**src/rtl/song_sequencer_if.sv**
```systemverilog
// ---------------------------------------------------------------------------
// song_sequencer_if
// Note interface between the song sequencer (master) and one note_player voice
// (slave).
//   note_stb    master -> slave  tempo tick, coincident with the frame tick
//   load        master -> slave  pitch/duration/instrument are valid
//   pitch       master -> slave  note pitch index
//   duration    master -> slave  note duration in ticks minus 1
//   instrument  master -> slave  instrument index
//   done        slave  -> master current note finished (1-cycle pulse)
// ---------------------------------------------------------------------------
interface song_sequencer_if;
    logic       note_stb;
    logic       load;
    logic [5:0] pitch;
    logic [4:0] duration;
    logic [3:0] instrument;
    logic       done;

    modport master (
        output note_stb,
        output load,
        output pitch,
        output duration,
        output instrument,
        input  done
    );

    modport slave (
        input  note_stb,
        input  load,
        input  pitch,
        input  duration,
        input  instrument,
        output done
    );
endinterface

```
**src/rtl/song_sequencer.sv**
```systemverilog
// ---------------------------------------------------------------------------
// song_sequencer
// Walks a song ROM of packed note words ([15] END, [14:9] pitch, [8:4]
// duration, [3:0] instrument) and presents each note to a note_player through
// the note interface. Derives the tempo tick from the frame tick.
// Ports:
//   i_clk, i_rst_n    clock, asynchronous active-low reset
//   i_frame_stb       1-cycle frame tick
//   i_start / i_stop  start at address 0 / abort playback
//   i_loop            restart at address 0 on the end marker
//   i_tempo           frames per tempo tick minus 1
//   note_if           note interface (master side)
//   o_busy            any state but IDLE
//   o_song_end        1-cycle pulse when the song ends without looping
//   o_song_rom_addr   ROM address (0 outside FETCH)
//   i_song_rom_data   ROM data, one cycle after the address
// ---------------------------------------------------------------------------
module song_sequencer #(
    parameter int ADDR_W  = 8,
    parameter int TEMPO_W = 4
) (
    input  logic                i_clk,
    input  logic                i_rst_n,
    input  logic                i_frame_stb,
    input  logic                i_start,
    input  logic                i_stop,
    input  logic                i_loop,
    input  logic [TEMPO_W-1:0]  i_tempo,
    song_sequencer_if.master    note_if,
    output logic                o_busy,
    output logic                o_song_end,
    output logic [ADDR_W-1:0]   o_song_rom_addr,
    input  logic [15:0]         i_song_rom_data
);

    typedef enum logic [1:0] {
        ST_IDLE  = 2'd0,
        ST_FETCH = 2'd1,
        ST_LATCH = 2'd2,
        ST_PLAY  = 2'd3
    } state_t;

    localparam logic [ADDR_W-1:0]  ADDR_ZERO = {ADDR_W{1'b0}};
    localparam logic [ADDR_W-1:0]  ADDR_ONE  = {{(ADDR_W-1){1'b0}}, 1'b1};
    localparam logic [TEMPO_W-1:0] TICK_ZERO = {TEMPO_W{1'b0}};
    localparam logic [TEMPO_W-1:0] TICK_ONE  = {{(TEMPO_W-1){1'b0}}, 1'b1};

    state_t              state_q, state_d;
    logic [ADDR_W-1:0]   addr_q, addr_d;
    logic [TEMPO_W-1:0]  tick_q, tick_d;
    logic                load_q, load_d;
    logic [5:0]          pitch_q, pitch_d;
    logic [4:0]          duration_q, duration_d;
    logic [3:0]          instrument_q, instrument_d;
    logic                busy_q, busy_d;
    logic                song_end_q, song_end_d;
    logic [ADDR_W-1:0]   rom_addr_q, rom_addr_d;
    logic                note_stb_s;

    // Tempo tick: >= (not ==) so a tempo lowered below the running count
    // fires on the very next frame instead of waiting for a wrap.
    always_comb begin
        note_stb_s = i_frame_stb & busy_q & (tick_q >= i_tempo);
    end

    // Next-state, datapath and output decode.
    always_comb begin
        state_d      = state_q;
        addr_d       = addr_q;
        tick_d       = tick_q;
        load_d       = load_q;
        pitch_d      = pitch_q;
        duration_d   = duration_q;
        instrument_d = instrument_q;
        song_end_d   = 1'b0;

        if (busy_q && i_frame_stb) begin
            tick_d = note_stb_s ? TICK_ZERO : (tick_q + TICK_ONE);
        end else begin
            tick_d = tick_q;
        end

        case (state_q)
            ST_IDLE: begin
                if (i_start) begin
                    state_d = ST_FETCH;
                    addr_d  = ADDR_ZERO;
                    tick_d  = TICK_ZERO;
                end else begin
                    state_d = ST_IDLE;
                end
            end
            ST_FETCH: begin
                state_d = ST_LATCH;
            end
            ST_LATCH: begin
                if (i_song_rom_data[15]) begin
                    // An END at address 0 means an empty song: never loop on it.
                    if (i_loop && (addr_q != ADDR_ZERO)) begin
                        addr_d  = ADDR_ZERO;
                        state_d = ST_FETCH;
                    end else begin
                        song_end_d = 1'b1;
                        state_d    = ST_IDLE;
                    end
                end else begin
                    pitch_d      = i_song_rom_data[14:9];
                    duration_d   = i_song_rom_data[8:4];
                    instrument_d = i_song_rom_data[3:0];
                    load_d       = 1'b1;
                    addr_d       = addr_q + ADDR_ONE;
                    state_d      = ST_PLAY;
                end
            end
            ST_PLAY: begin
                if (note_if.done) begin
                    load_d  = 1'b0;
                    state_d = ST_FETCH;
                end else begin
                    state_d = ST_PLAY;
                end
            end
            default: begin
                state_d = ST_IDLE;
            end
        endcase

        // Stop overrides everything, including a same-cycle start.
        if (i_stop) begin
            state_d    = ST_IDLE;
            load_d     = 1'b0;
            tick_d     = TICK_ZERO;
            song_end_d = 1'b0;
        end else begin
            state_d = state_d;
        end

        busy_d     = (state_d != ST_IDLE);
        rom_addr_d = (state_d == ST_FETCH) ? addr_d : ADDR_ZERO;
    end

    // State and output registers.
    always_ff @(posedge i_clk or negedge i_rst_n) begin
        if (!i_rst_n) begin
            state_q      <= ST_IDLE;
            addr_q       <= ADDR_ZERO;
            tick_q       <= TICK_ZERO;
            load_q       <= 1'b0;
            pitch_q      <= 6'd0;
            duration_q   <= 5'd0;
            instrument_q <= 4'd0;
            busy_q       <= 1'b0;
            song_end_q   <= 1'b0;
            rom_addr_q   <= ADDR_ZERO;
        end else begin
            state_q      <= state_d;
            addr_q       <= addr_d;
            tick_q       <= tick_d;
            load_q       <= load_d;
            pitch_q      <= pitch_d;
            duration_q   <= duration_d;
            instrument_q <= instrument_d;
            busy_q       <= busy_d;
            song_end_q   <= song_end_d;
            rom_addr_q   <= rom_addr_d;
        end
    end

    assign note_if.note_stb   = note_stb_s;
    assign note_if.load       = load_q;
    assign note_if.pitch      = pitch_q;
    assign note_if.duration   = duration_q;
    assign note_if.instrument = instrument_q;
    assign o_busy             = busy_q;
    assign o_song_end         = song_end_q;
    assign o_song_rom_addr    = rom_addr_q;

endmodule
```
**src/flat_wrapper.sv**
```systemverilog
// flat-port wrapper written by rule: the top's interface ports become plain ports
module song_sequencer_flat 
#(
    parameter int ADDR_W  = 8,
    parameter int TEMPO_W = 4
)
  (i_clk, i_rst_n, i_frame_stb, i_start, i_stop, i_loop, i_tempo, o_busy, o_song_end, o_song_rom_addr, i_song_rom_data, note_if_note_stb, note_if_load, note_if_pitch, note_if_duration, note_if_instrument, note_if_done);
  song_sequencer_if note_if_i ();
  input  logic i_clk;
  input  logic i_rst_n;
  input  logic i_frame_stb;
  input  logic i_start;
  input  logic i_stop;
  input  logic i_loop;
  input  logic [TEMPO_W-1:0] i_tempo;
  output logic o_busy;
  output logic o_song_end;
  output logic [ADDR_W-1:0] o_song_rom_addr;
  input  logic [15:0] i_song_rom_data;
  output wire logic [$bits(note_if_i.note_stb)-1:0] note_if_note_stb;
  output wire logic [$bits(note_if_i.load)-1:0] note_if_load;
  output wire logic [$bits(note_if_i.pitch)-1:0] note_if_pitch;
  output wire logic [$bits(note_if_i.duration)-1:0] note_if_duration;
  output wire logic [$bits(note_if_i.instrument)-1:0] note_if_instrument;
  input wire logic [$bits(note_if_i.done)-1:0] note_if_done;
  assign note_if_note_stb = note_if_i.note_stb;
  assign note_if_load = note_if_i.load;
  assign note_if_pitch = note_if_i.pitch;
  assign note_if_duration = note_if_i.duration;
  assign note_if_instrument = note_if_i.instrument;
  assign note_if_i.done = note_if_done;
  song_sequencer #(.ADDR_W(ADDR_W), .TEMPO_W(TEMPO_W)) u_core (.i_clk(i_clk), .i_rst_n(i_rst_n), .i_frame_stb(i_frame_stb), .i_start(i_start), .i_stop(i_stop), .i_loop(i_loop), .i_tempo(i_tempo), .note_if(note_if_i), .o_busy(o_busy), .o_song_end(o_song_end), .o_song_rom_addr(o_song_rom_addr), .i_song_rom_data(i_song_rom_data));
endmodule
```
**config.mk**
```make
export PLATFORM = ihp-sg13g2
export DESIGN_NAME = song_sequencer_flat
export DESIGN_NICKNAME = d
export VERILOG_FILES = /design/src/rtl/song_sequencer_if.sv /design/src/rtl/song_sequencer.sv /design/src/flat_wrapper.sv
export SDC_FILE = /design/constraint.sdc
export NUM_CORES = 1
export LEC_CHECK = 0
export BUFFER_PORTS_ARGS = -buffer_cell sg13g2_buf_2
export CORE_ASPECT_RATIO = 1.25
export CORE_MARGIN = 22
export CORE_UTILIZATION = 56
export DETAILED_ROUTE_END_ITERATION = 16
export GPL_TIMING_DRIVEN = 0
export HOLD_SLACK_MARGIN = 0.06
export PLACE_DENSITY = 0.92
export REMOVE_ABC_BUFFERS = 1
export SLEW_MARGIN = 0
export SYNTH_ARGS = -nofsm -noshare
export SYNTH_HDL_FRONTEND = slang
export SYNTH_SLANG_ARGS = --single-unit
```
**constraint.sdc**
```tcl
create_clock -name i_clk -period 1.72 [get_ports i_clk]
set_input_delay 0.086 -clock i_clk [delete_from_list [all_inputs] [get_ports i_clk]]
set_output_delay 0.086 -clock i_clk [all_outputs]
set_load 0.01 [all_outputs]
```
==> flow_summary.ini, run 1 <==
[sta]
finalHoldViolCount = 0
maxSlewHeadroom_pct = 86.9
final.setup.tns_ns = 0
drv_fanout = 0
finalCritPeriodShare_pct = 71.6
setup_viol = 0
rsz0062_at_grt = no
fin_worst_skew_ns = 0.00437
hold_ws_ns = 0.125
tightest_slew_ns = 0.329
fmax_ghz = 0.812
fin_crit_ns = 1.23
slew_viol_final = 0

[grt]
grt_pass1_wl_microns = 10400
grt_use_total_pct = 6.84
grt_max_degree = 9
grt_pass1_vias = 1538
grt_overflow = 0
antenna_found_initial = 0

[yosys]
synthFlopType = dfrbpq_1
ys_seq_elements = 40
synth.most_common_cell = dfrbpq_1
ys_warn_count = 1
postSynthAreaPerCell_sq_um = 20.0
syn_inst = 164
synth_top_area_cell = dfrbpq_1
ys_types = 31
synth_common_cells = dfrbpq_1 (40), nor2_1 (17), mux2_1 (15), o21ai_1 (13), a21oi_1 (11)
syn_area_sq_mm = 0.00327
synth_top_area_share_pct = 59.9
yosys-top-cells-area = dfrbpq_1 (60%), mux2_1 (8.3%), nor2_1 (3.8%)
ys_seq_area_share_pct = 59.9

[placed_design]
gp_congestion = 0.542
hpwl_microns = 5100
numPortBuffers = 53

[clock_tree]
cts_resized = 0
cts_setup_buffers = 0
insertion_delay_ns = 0.22
clk_pin_slew_ns = 0.04
cts.sinks = 40
cts_hold_buf = 14
cts_tree = built
cts.path.max_buffers = 2
numCtsBuffers = 9
root_buffer = buf_4
htreeDepth = 3

[critical_path]
cp-end-kind = register
crit_path_max_incr_delay_ns = 0.25
critPathKind = reg2reg
crit_path_start_kind = register
path_max_fanout = 8
worstPathCellList = nor2b_1 > nand2_1 > buf_1 > nor3_1 > a221oi_1 > nor2_1
cpMaxStageDelayCell = dfrbpq_1
required_ns = 1.82
worstPathArrival_ns = 1.33

[floorplanning]
tap_cells = 0
die_x_microns = 112
ios = 54
start_util_pct = 57.7
rows = 22
die_h_microns = 129
die_area_sq_mm = 0.0146
core_sq_mm = 0.00567

[routing]
first_pass_iters = 4
post_drt_via_cell_ratio = 5.89
drtIter0Drc = 80
dr_total_vias = 1478
wl_microns = 6830
drcViolationCount = 0
ant_nets = 0
avgRoutedWirePerCell_microns = 27.2

[worst_hold_path]
min-delay-path-class = in2reg

[final_layout]
drive_gt1_share_pct = 27.5
n_antenna_cell = 0
multi_input_area_sq_mm = 0.00122
nFillCells = 238
area.sequential_sq_mm = 0.00196
nets = 280
syn_to_final_growth_pct = 28.1

[flow_run]
cap_violations = 0

[power_and_ir_drop]
p_leak_nw = 123
vdd_drop_max_v = 0.00446
power.density_mw_per_mm2 = 529

[run_status]
status = finished clean
-- per-layer routing --
layer / vias up / wire length [microns] / global-route usage [%] / share of wire (%)
Metal2: 675 / 3810 / 19.0 / 56
Metal4: 0 / 142 / 0 / 2.1
Metal3: 27 / 2880 / 9.72 / 42
Metal1: 776 / - / - / -
Metal5: - / 0 / 0 / 0
-- final timing paths --
| check | from | endpoint | slack, ns | cells after the start |
|---|---|---|---|---|
| worst max-delay path | u_core.state_q[1]$_DFF_PN0_ | u_core.o_song_rom_addr[4]$_DFF_PN0_ | 0.49 | 6 |
| worst min-delay path | note_if_done | u_core.note_if.load$_DFFE_PN0P_ | 0.13 | 4 |
| worst max register to register | u_core.state_q[1]$_DFF_PN0_ | u_core.o_song_rom_addr[4]$_DFF_PN0_ | 0.49 | 6 |
| worst min register to register | u_core.addr_q[7]$_DFF_PN0_ | u_core.o_song_rom_addr[7]$_DFF_PN0_ | 0.32 | 2 |
| max in group asynchronous | i_rst_n | u_core.note_if.instrument[0]$_DFFE_PN0P_ | 1.16 | 3 |
| min in group asynchronous | i_rst_n | u_core.o_song_rom_addr[4]$_DFF_PN0_ | 0.15 | 2 |
-- cell usage in the layout, fill, tap and decap left out, types with 5 or more instances in the layout --
cell type and instances:
a21oi_1 11, dlygate4sd3_1 16, o21ai_1 13, inv_1 9
dfrbpq_1 40, buf_4 9, nor3_1 5, buf_1 11
nand2_1 6, buf_2 53, nor2b_1 9, mux2_1 15
nor2_1 17
-- state kept, by name, summed over array words and instances (netlist names) --
name	flops
u_core.note_if.load	1
u_core.addr_q	8
u_core.note_if.instrument	4
u_core.note_if.pitch	6
u_core.o_song_end	1
u_core.o_busy	1
u_core.state_q	2
u_core.tick_q	4
u_core.note_if.duration	5
u_core.o_song_rom_addr	8
-- where the power goes --
group / total [mW] / switching (mW) / internal, mW
sequential: 1.49 / 0.0470 / 1.44
clock: 0.384 / 0.193 / 0.191
combinational: 0.344 / 0.158 / 0.186
total: 2.22 / 0.398 / 1.82
-- final cells by class --
type	instances	area share, %
sequential	40	46.7
multi-input combinational	112	29.2
timing repair buffer	80	19.6
clock buffer	9	3.12
inverter	10	1.34
-- per-stage QoR --
step	setup WS, ns	std cells	instance area, sq um	total power, mW	utilization (%)
finish	0.488	251	4190	2.22	74.0
global route	0.387	251	4190	2.30	74.0
CTS	0.496	249	4160	2.22	73.4
detailed placement	0.515	226	3800	1.82	67.1
global placement	0.335	215	3720	1.80	65.7
floorplan	0.563	162	3240	1.64	-
-- cells by family after synthesis --
family / count (synthesis) / synth area share [%]
XOR/XNOR: 4 / 1.77
AND/OR/NAND/NOR: 60 / 16.7
AO/OA/AOI/OAI: 32 / 9.98
multiplexers: 16 / 8.92
flip-flops: 40 / 59.9
buffers and inverters: 12 / 2.72
-- worst max-delay path: cells and delay by family, from the launching register on --
family,cells,cell delay [ns]
DFF,1,0.25
buffers and inverters,1,0.22
and+or+nand+nor,4,0.55
AOI/OAI and AO/OA,1,0.08
Note: power is estimated with default switching activity, not from simulation.
==> run 2: changes to the inputs <==
Settings changed: ABC_AREA set to 1, CORE_UTILIZATION 56 to 48, PLACE_DENSITY 0.92 to 0.84.
Clock period 1.72 ns to 1 ns, I/O delays scaled along.
==> flow_summary.ini, run 2 <==
[final_layout]
n_antenna_cell = 0
drive_gt1_share_pct = 39.7
syn_to_final_growth_pct = 35.3
final_common_cell = buf_2
final_core_util_pct = 67.9
layout_common_cells = buf_2 (56), buf_1 (35), dfrbpq_1 (30)
nets = 331
nFillCells = 299

[critical_path]
rr_startpoint = u_core.addr_q[0]$_DFF_PN0_
cp-end-kind = register
path_max_fanout = 5
crit_path_start_kind = register
rrSetupSlack_ns = -0.04
r2r_cells = 9
critPathCapture = u_core.o_song_rom_addr[3]$_DFF_PN0_
worstPathArrival_ns = 1.15
required_ns = 1.11
crit_path_start = u_core.addr_q[0]$_DFF_PN0_
critPathKind = reg2reg
rr_endpoint = u_core.o_song_rom_addr[3]$_DFF_PN0_

[yosys]
ys_types = 20
ys_seq_elements = 40
syn_area_sq_mm = 0.00341
syn_inst = 187
synth_top_area_share_pct = 57.4
synth_common_cells = dfrbpq_1 (40), nand2_1 (34), inv_1 (18), mux2_1 (15), nand3_1 (14)
postSynthAreaPerCell_sq_um = 18.2
yosys-top-cells-area = dfrbpq_1 (57%), mux2_1 (8.0%), nand2_1 (7.2%)
ys_warn_count = 1
synthFlopType = dfrbpq_1
ys_seq_area_share_pct = 57.4
synth.most_common_cell = dfrbpq_1
synth_top_area_cell = dfrbpq_1

[routing]
dr_total_vias = 1719
drcViolationCount = 0
highest_layer = Metal5
drtIter0Drc = 131
post_drt_via_cell_ratio = 5.69
avgRoutedWirePerCell_microns = 23.9
ant_nets = 0
metal3_length_microns = 2690
drt-metal2-wl_microns = 4230
wl_metal4_microns = 284
wl_microns = 7220
first_pass_iters = 4

[sta]
rsz0062_at_grt = yes
maxSlewHeadroom_pct = 91.1
finalCritPeriodShare_pct = 104
slew_viol_final = 0
fin_crit_ns = 1.04
finalHoldViolCount = 0
setup_viol = 8
tightest_slew_ns = 0.224
finalWorstSetupSlack_ns = -0.0416
fin_worst_skew_ns = 0.00475
fmax_ghz = 0.960
drv_fanout = 0

[floorplanning]
ios = 54
die_x_microns = 119
tap_cells = 0
core_sq_mm = 0.00679
die_area_sq_mm = 0.0165
die_h_microns = 138
rows = 24
start_util_pct = 50.2

[power_and_ir_drop]
p_int_mw = 3.12
power.share.switching_pct = 17.8
p_clk_share_pct = 17.5
p_leak_nw = 175
power_switching_uw = 673
pwr-share-seq_pct = 67.1
combPwrFrac_pct = 15.4
power.density_mw_per_mm2 = 821
vdd_drop_max_v = 0.00918

[clock_tree]
cts_tree = built
insertion_delay_ns = 0.22
cts.sinks = 40
htreeDepth = 3
cts.path.max_buffers = 2
root_buffer = buf_4
clk_pin_slew_ns = 0.04
numCtsBuffers = 9

[placed_design]
pre_cts_slack_ns = -0.487
hpwl_microns = 4810
gp_congestion = 0.483
numPortBuffers = 53

[grt]
grt_overflow = 0
grt_max_degree = 9
grt_pass1_wl_microns = 10400
grt_pass1_vias = 1654
grt_use_total_pct = 5.95
antenna_found_initial = 0

[worst_hold_path]
min_from = note_if_done
min-delay-path-class = in2reg

[run_status]
status = complete, but fails checks
violations = negative setup slack

[flow_run]
cap_violations = 0
[run 2: changes by cell type after synthesis, moves of 8 or more]
cell	change
inv_1	+9
nand2_1	+28
nand3_1	+11
nor2b_1	-8
o21ai_1	-8
[run 2: logic make-up after synthesis]
logic type | after synthesis | share of synthesized area [%]
AOI/OAI and AO/OA | 19 | 6.17
xor gates and xnor gates | 4 | 1.70
buffers and inverters | 24 | 5.69
DFF | 40 | 57.4
muxes | 15 | 7.98
and+or+nand+nor | 85 | 21.0
[run 2: how the worst min path moves through the flow]
stage                                      endpoint  slack [ns]  depth (start not counted)
global placement    u_core.note_if.load$_DFFE_PN0P_        0.20                          2
floorplan           u_core.note_if.load$_DFFE_PN0P_        0.10                          1
detailed placement  u_core.note_if.load$_DFFE_PN0P_        0.20                          2
CTS                 u_core.note_if.load$_DFFE_PN0P_        0.09                          4
finish              u_core.note_if.load$_DFFE_PN0P_        0.10                          4
global route             u_core.tick_q[0]$_DFF_PN0_         0.1                          5
[run 2: layout make-up]
| cell class | count | area, sq um | area share (%) |
|---|---|---|---|
| Multi-Input combinational cell | 123 | 1310 | 28.4 |
| Clock buffer | 9 | 131 | 2.83 |
| Inverter | 21 | 134 | 2.91 |
| Timing Repair Buffer | 109 | 1060 | 23.0 |
| Sequential cell | 40 | 1980 | 42.8 |
[run 2: power by group through the flow]
stage,combinational (mW),sequential [mW],clock (mW)
after global routing,0.640,2.56,0.751
after CTS,0.570,2.54,0.676
final,0.585,2.54,0.662
after detailed placement,0.508,2.56,0
after floorplan,0.187,2.60,0
after global placement,0.495,2.55,0
[run 2: worst max-delay path, cell delays in order (launching register included)]
cell      delay [ns]
dfrbpq_2        0.20
inv_2           0.04
nand2_2         0.07
nor2_2          0.07
nand2_2         0.06
nand2_2         0.04
nand3_1         0.17
nand3_1         0.12
buf_4           0.14
a21oi_2         0.03
[run 2: what timing repair did]
action | CTS | global route
hold endpoints to repair | 19 | 0
setup buffers | 18 | 15
gates resized for setup | 12 | 22
endpoints found under the setup margin | 32 | 28
pin swaps | 7 | 23
hold buffers | 16 | 0
[run 2: routing by layer]
layer,vias up,track usage [%]
Metal1,867,-
Metal2,795,16.7
Metal3,55,8.11
Metal4,2,0
Metal5,-,0
[run 2: through the flow]
stage | cells | TNS [ns] | power [mW] | cell area, sq um | hold slack [ns]
floorplan | 184 | -2.65 | 2.79 | 3340 | 0.103
global placement | 237 | -9.77 | 3.05 | 3820 | 0.198
detailed placement | 247 | -8.23 | 3.07 | 3890 | 0.202
CTS | 289 | 0 | 3.78 | 4450 | 0.0942
global route | 302 | -0.920 | 3.95 | 4620 | 0.0955
finish | 302 | -0.278 | 3.79 | 4620 | 0.104
==> run 3: changes to the inputs <==
Settings changed: CELL_PAD_IN_SITES_DETAIL_PLACEMENT set to 0, CELL_PAD_IN_SITES_GLOBAL_PLACEMENT set to 2, CORE_UTILIZATION 48 to 31, PLACE_DENSITY 0.84 to not set, PLACE_DENSITY_LB_ADDON set to 0.2.
==> flow_summary.ini, run 3 (synthesized netlist as in run 2, its figures left out) <==
[run_status]
status = finished clean

[floorplanning]
core_sq_mm = 0.0106
die_h_microns = 161
die_x_microns = 138
ios = 54
tap_cells = 0
die_area_sq_mm = 0.0222
rows = 30
start_util_pct = 32.1

[sta]
maxSlewHeadroom_pct = 91.0
drv_fanout = 0
slew_viol_final = 0
final.setup.tns_ns = 0
fmax_ghz = 1.03
fin_crit_ns = 0.973
tightest_slew_ns = 0.226
fin_worst_skew_ns = 0.00563
finalCritPeriodShare_pct = 97.3
setup_viol = 0
finalWorstSetupSlack_ns = 0.0269
finalHoldViolCount = 0
rsz0062_at_grt = yes

[critical_path]
crit_path_start_kind = register
crit_path_start = u_core.addr_q[5]$_DFF_PN0_
path_max_fanout = 8
required_ns = 1.11
cp-end-kind = register
worstPathArrival_ns = 1.08
rr_startpoint = u_core.addr_q[5]$_DFF_PN0_
critPathKind = reg2reg

[routing]
metal3_length_microns = 3040
avgRoutedWirePerCell_microns = 25.4
drtIter0Drc = 68
ant_nets = 0
first_pass_iters = 6
drcViolationCount = 0
wl_microns = 7530
drt-metal2-wl_microns = 4380
post_drt_via_cell_ratio = 5.26
dr_total_vias = 1556
wl_metal4_microns = 116

[final_layout]
nFillCells = 673
fin_cells = 296
n_antenna_cell = 0
final_core_util_pct = 43.2
final_common_cell = buf_2
layout_common_cells = buf_2 (55), dfrbpq_1 (30), buf_1 (27)
nets = 325
syn_to_final_growth_pct = 34.5
drive_gt1_share_pct = 39.9
final_area_sq_mm = 0.00459

[power_and_ir_drop]
power_switching_uw = 705
p_leak_nw = 401
pwr-share-seq_pct = 66.5
power.share.switching_pct = 18.4
vdd_drop_max_v = 0.00389
p_int_mw = 3.12
combPwrFrac_pct = 15.5
p_clk_share_pct = 18.0
power.density_mw_per_mm2 = 834

[clock_tree]
htreeDepth = 3
root_buffer = buf_4
insertion_delay_ns = 0.23
cts.sinks = 40
clk_pin_slew_ns = 0.04
cts.path.max_buffers = 2
cts_tree = built
numCtsBuffers = 9

[flow_run]
cap_violations = 0

[worst_hold_path]
min-delay-path-class = in2reg
min_from = i_frame_stb

[grt]
antenna_found_initial = 0
grt_pass1_vias = 1677
grt_pass1_wl_microns = 11400
grt_max_degree = 9
grt_overflow = 0
grt_use_total_pct = 4.85

[placed_design]
gp_congestion = 0.506
hpwl_microns = 5390
placed_cell_area_sq_mm = 0.00389
numPortBuffers = 53
post-place-cells = 246
pre_cts_slack_ns = -0.510
-- run 3: layout make-up --
cell class                      count  area [sq um]  area share (%)
Multi-Input combinational cell    123          1300            28.3
Timing Repair Buffer              103          1050            22.9
Inverter                           21           132            2.89
Sequential cell                    40          1980            43.1
Clock buffer                        9           131            2.85
-- run 3: routing by layer --
layer	vias to the layer above	part of all wire, %	GRT usage [%]
Metal5	-	0	0
Metal4	0	1.5	0
Metal3	12	40	7.39
Metal2	682	58	12.7
Metal1	862	-	-
-- run 3: power groups by stage --
stage | logic (mW) | clock network, mW | registers [mW]
floorplan | 0.187 | 0 | 2.60
finish | 0.595 | 0.688 | 2.54
CTS | 0.584 | 0.721 | 2.54
detailed placement | 0.518 | 0 | 2.57
global route | 0.650 | 0.775 | 2.56
global placement | 0.514 | 0 | 2.56
-- run 3: worst paths after layout --
check | cells after the start | slack, ns | to
max reg2reg | 9 | 0.03 | u_core.o_song_rom_addr[0]$_DFF_PN0_
max in group asynchronous | 4 | 0.07 | u_core.o_busy$_DFF_PN0_
min reg2reg | 2 | 0.31 | u_core.note_if.load$_DFFE_PN0P_
min in group asynchronous | 2 | 0.37 | u_core.o_song_rom_addr[1]$_DFF_PN0_
min | 5 | 0.09 | u_core.tick_q[0]$_DFF_PN0_
max | 9 | 0.03 | u_core.o_song_rom_addr[0]$_DFF_PN0_
-- run 3: worst max-delay path, stage by stage (launching register included) --
cell      delay [ns]
dfrbpq_2        0.19
nor2_2          0.08
inv_2           0.04
nor2_2          0.06
nand2_2         0.06
nand2_2         0.04
nand3_1         0.14
nand3_1         0.10
buf_8           0.11
a21oi_2         0.03
-- run 3: per-stage QoR --
| stage | total power, mW | hold slack [ns] |
|---|---|---|
| global placement | 3.08 | 0.204 |
| global route | 3.99 | 0.0993 |
| finish | 3.83 | 0.0944 |
| detailed placement | 3.08 | 0.210 |
| CTS | 3.85 | 0.0818 |
| floorplan | 2.79 | 0.103 |
-- run 3: repair_timing --
action,CTS,global route
endpoints found under the hold margin,19,0
resized for setup,12,20
setup endpoints to repair,31,33
pin swaps,7,16
gates cloned,0,0
setup buffers,15,11
hold buffers,17,0
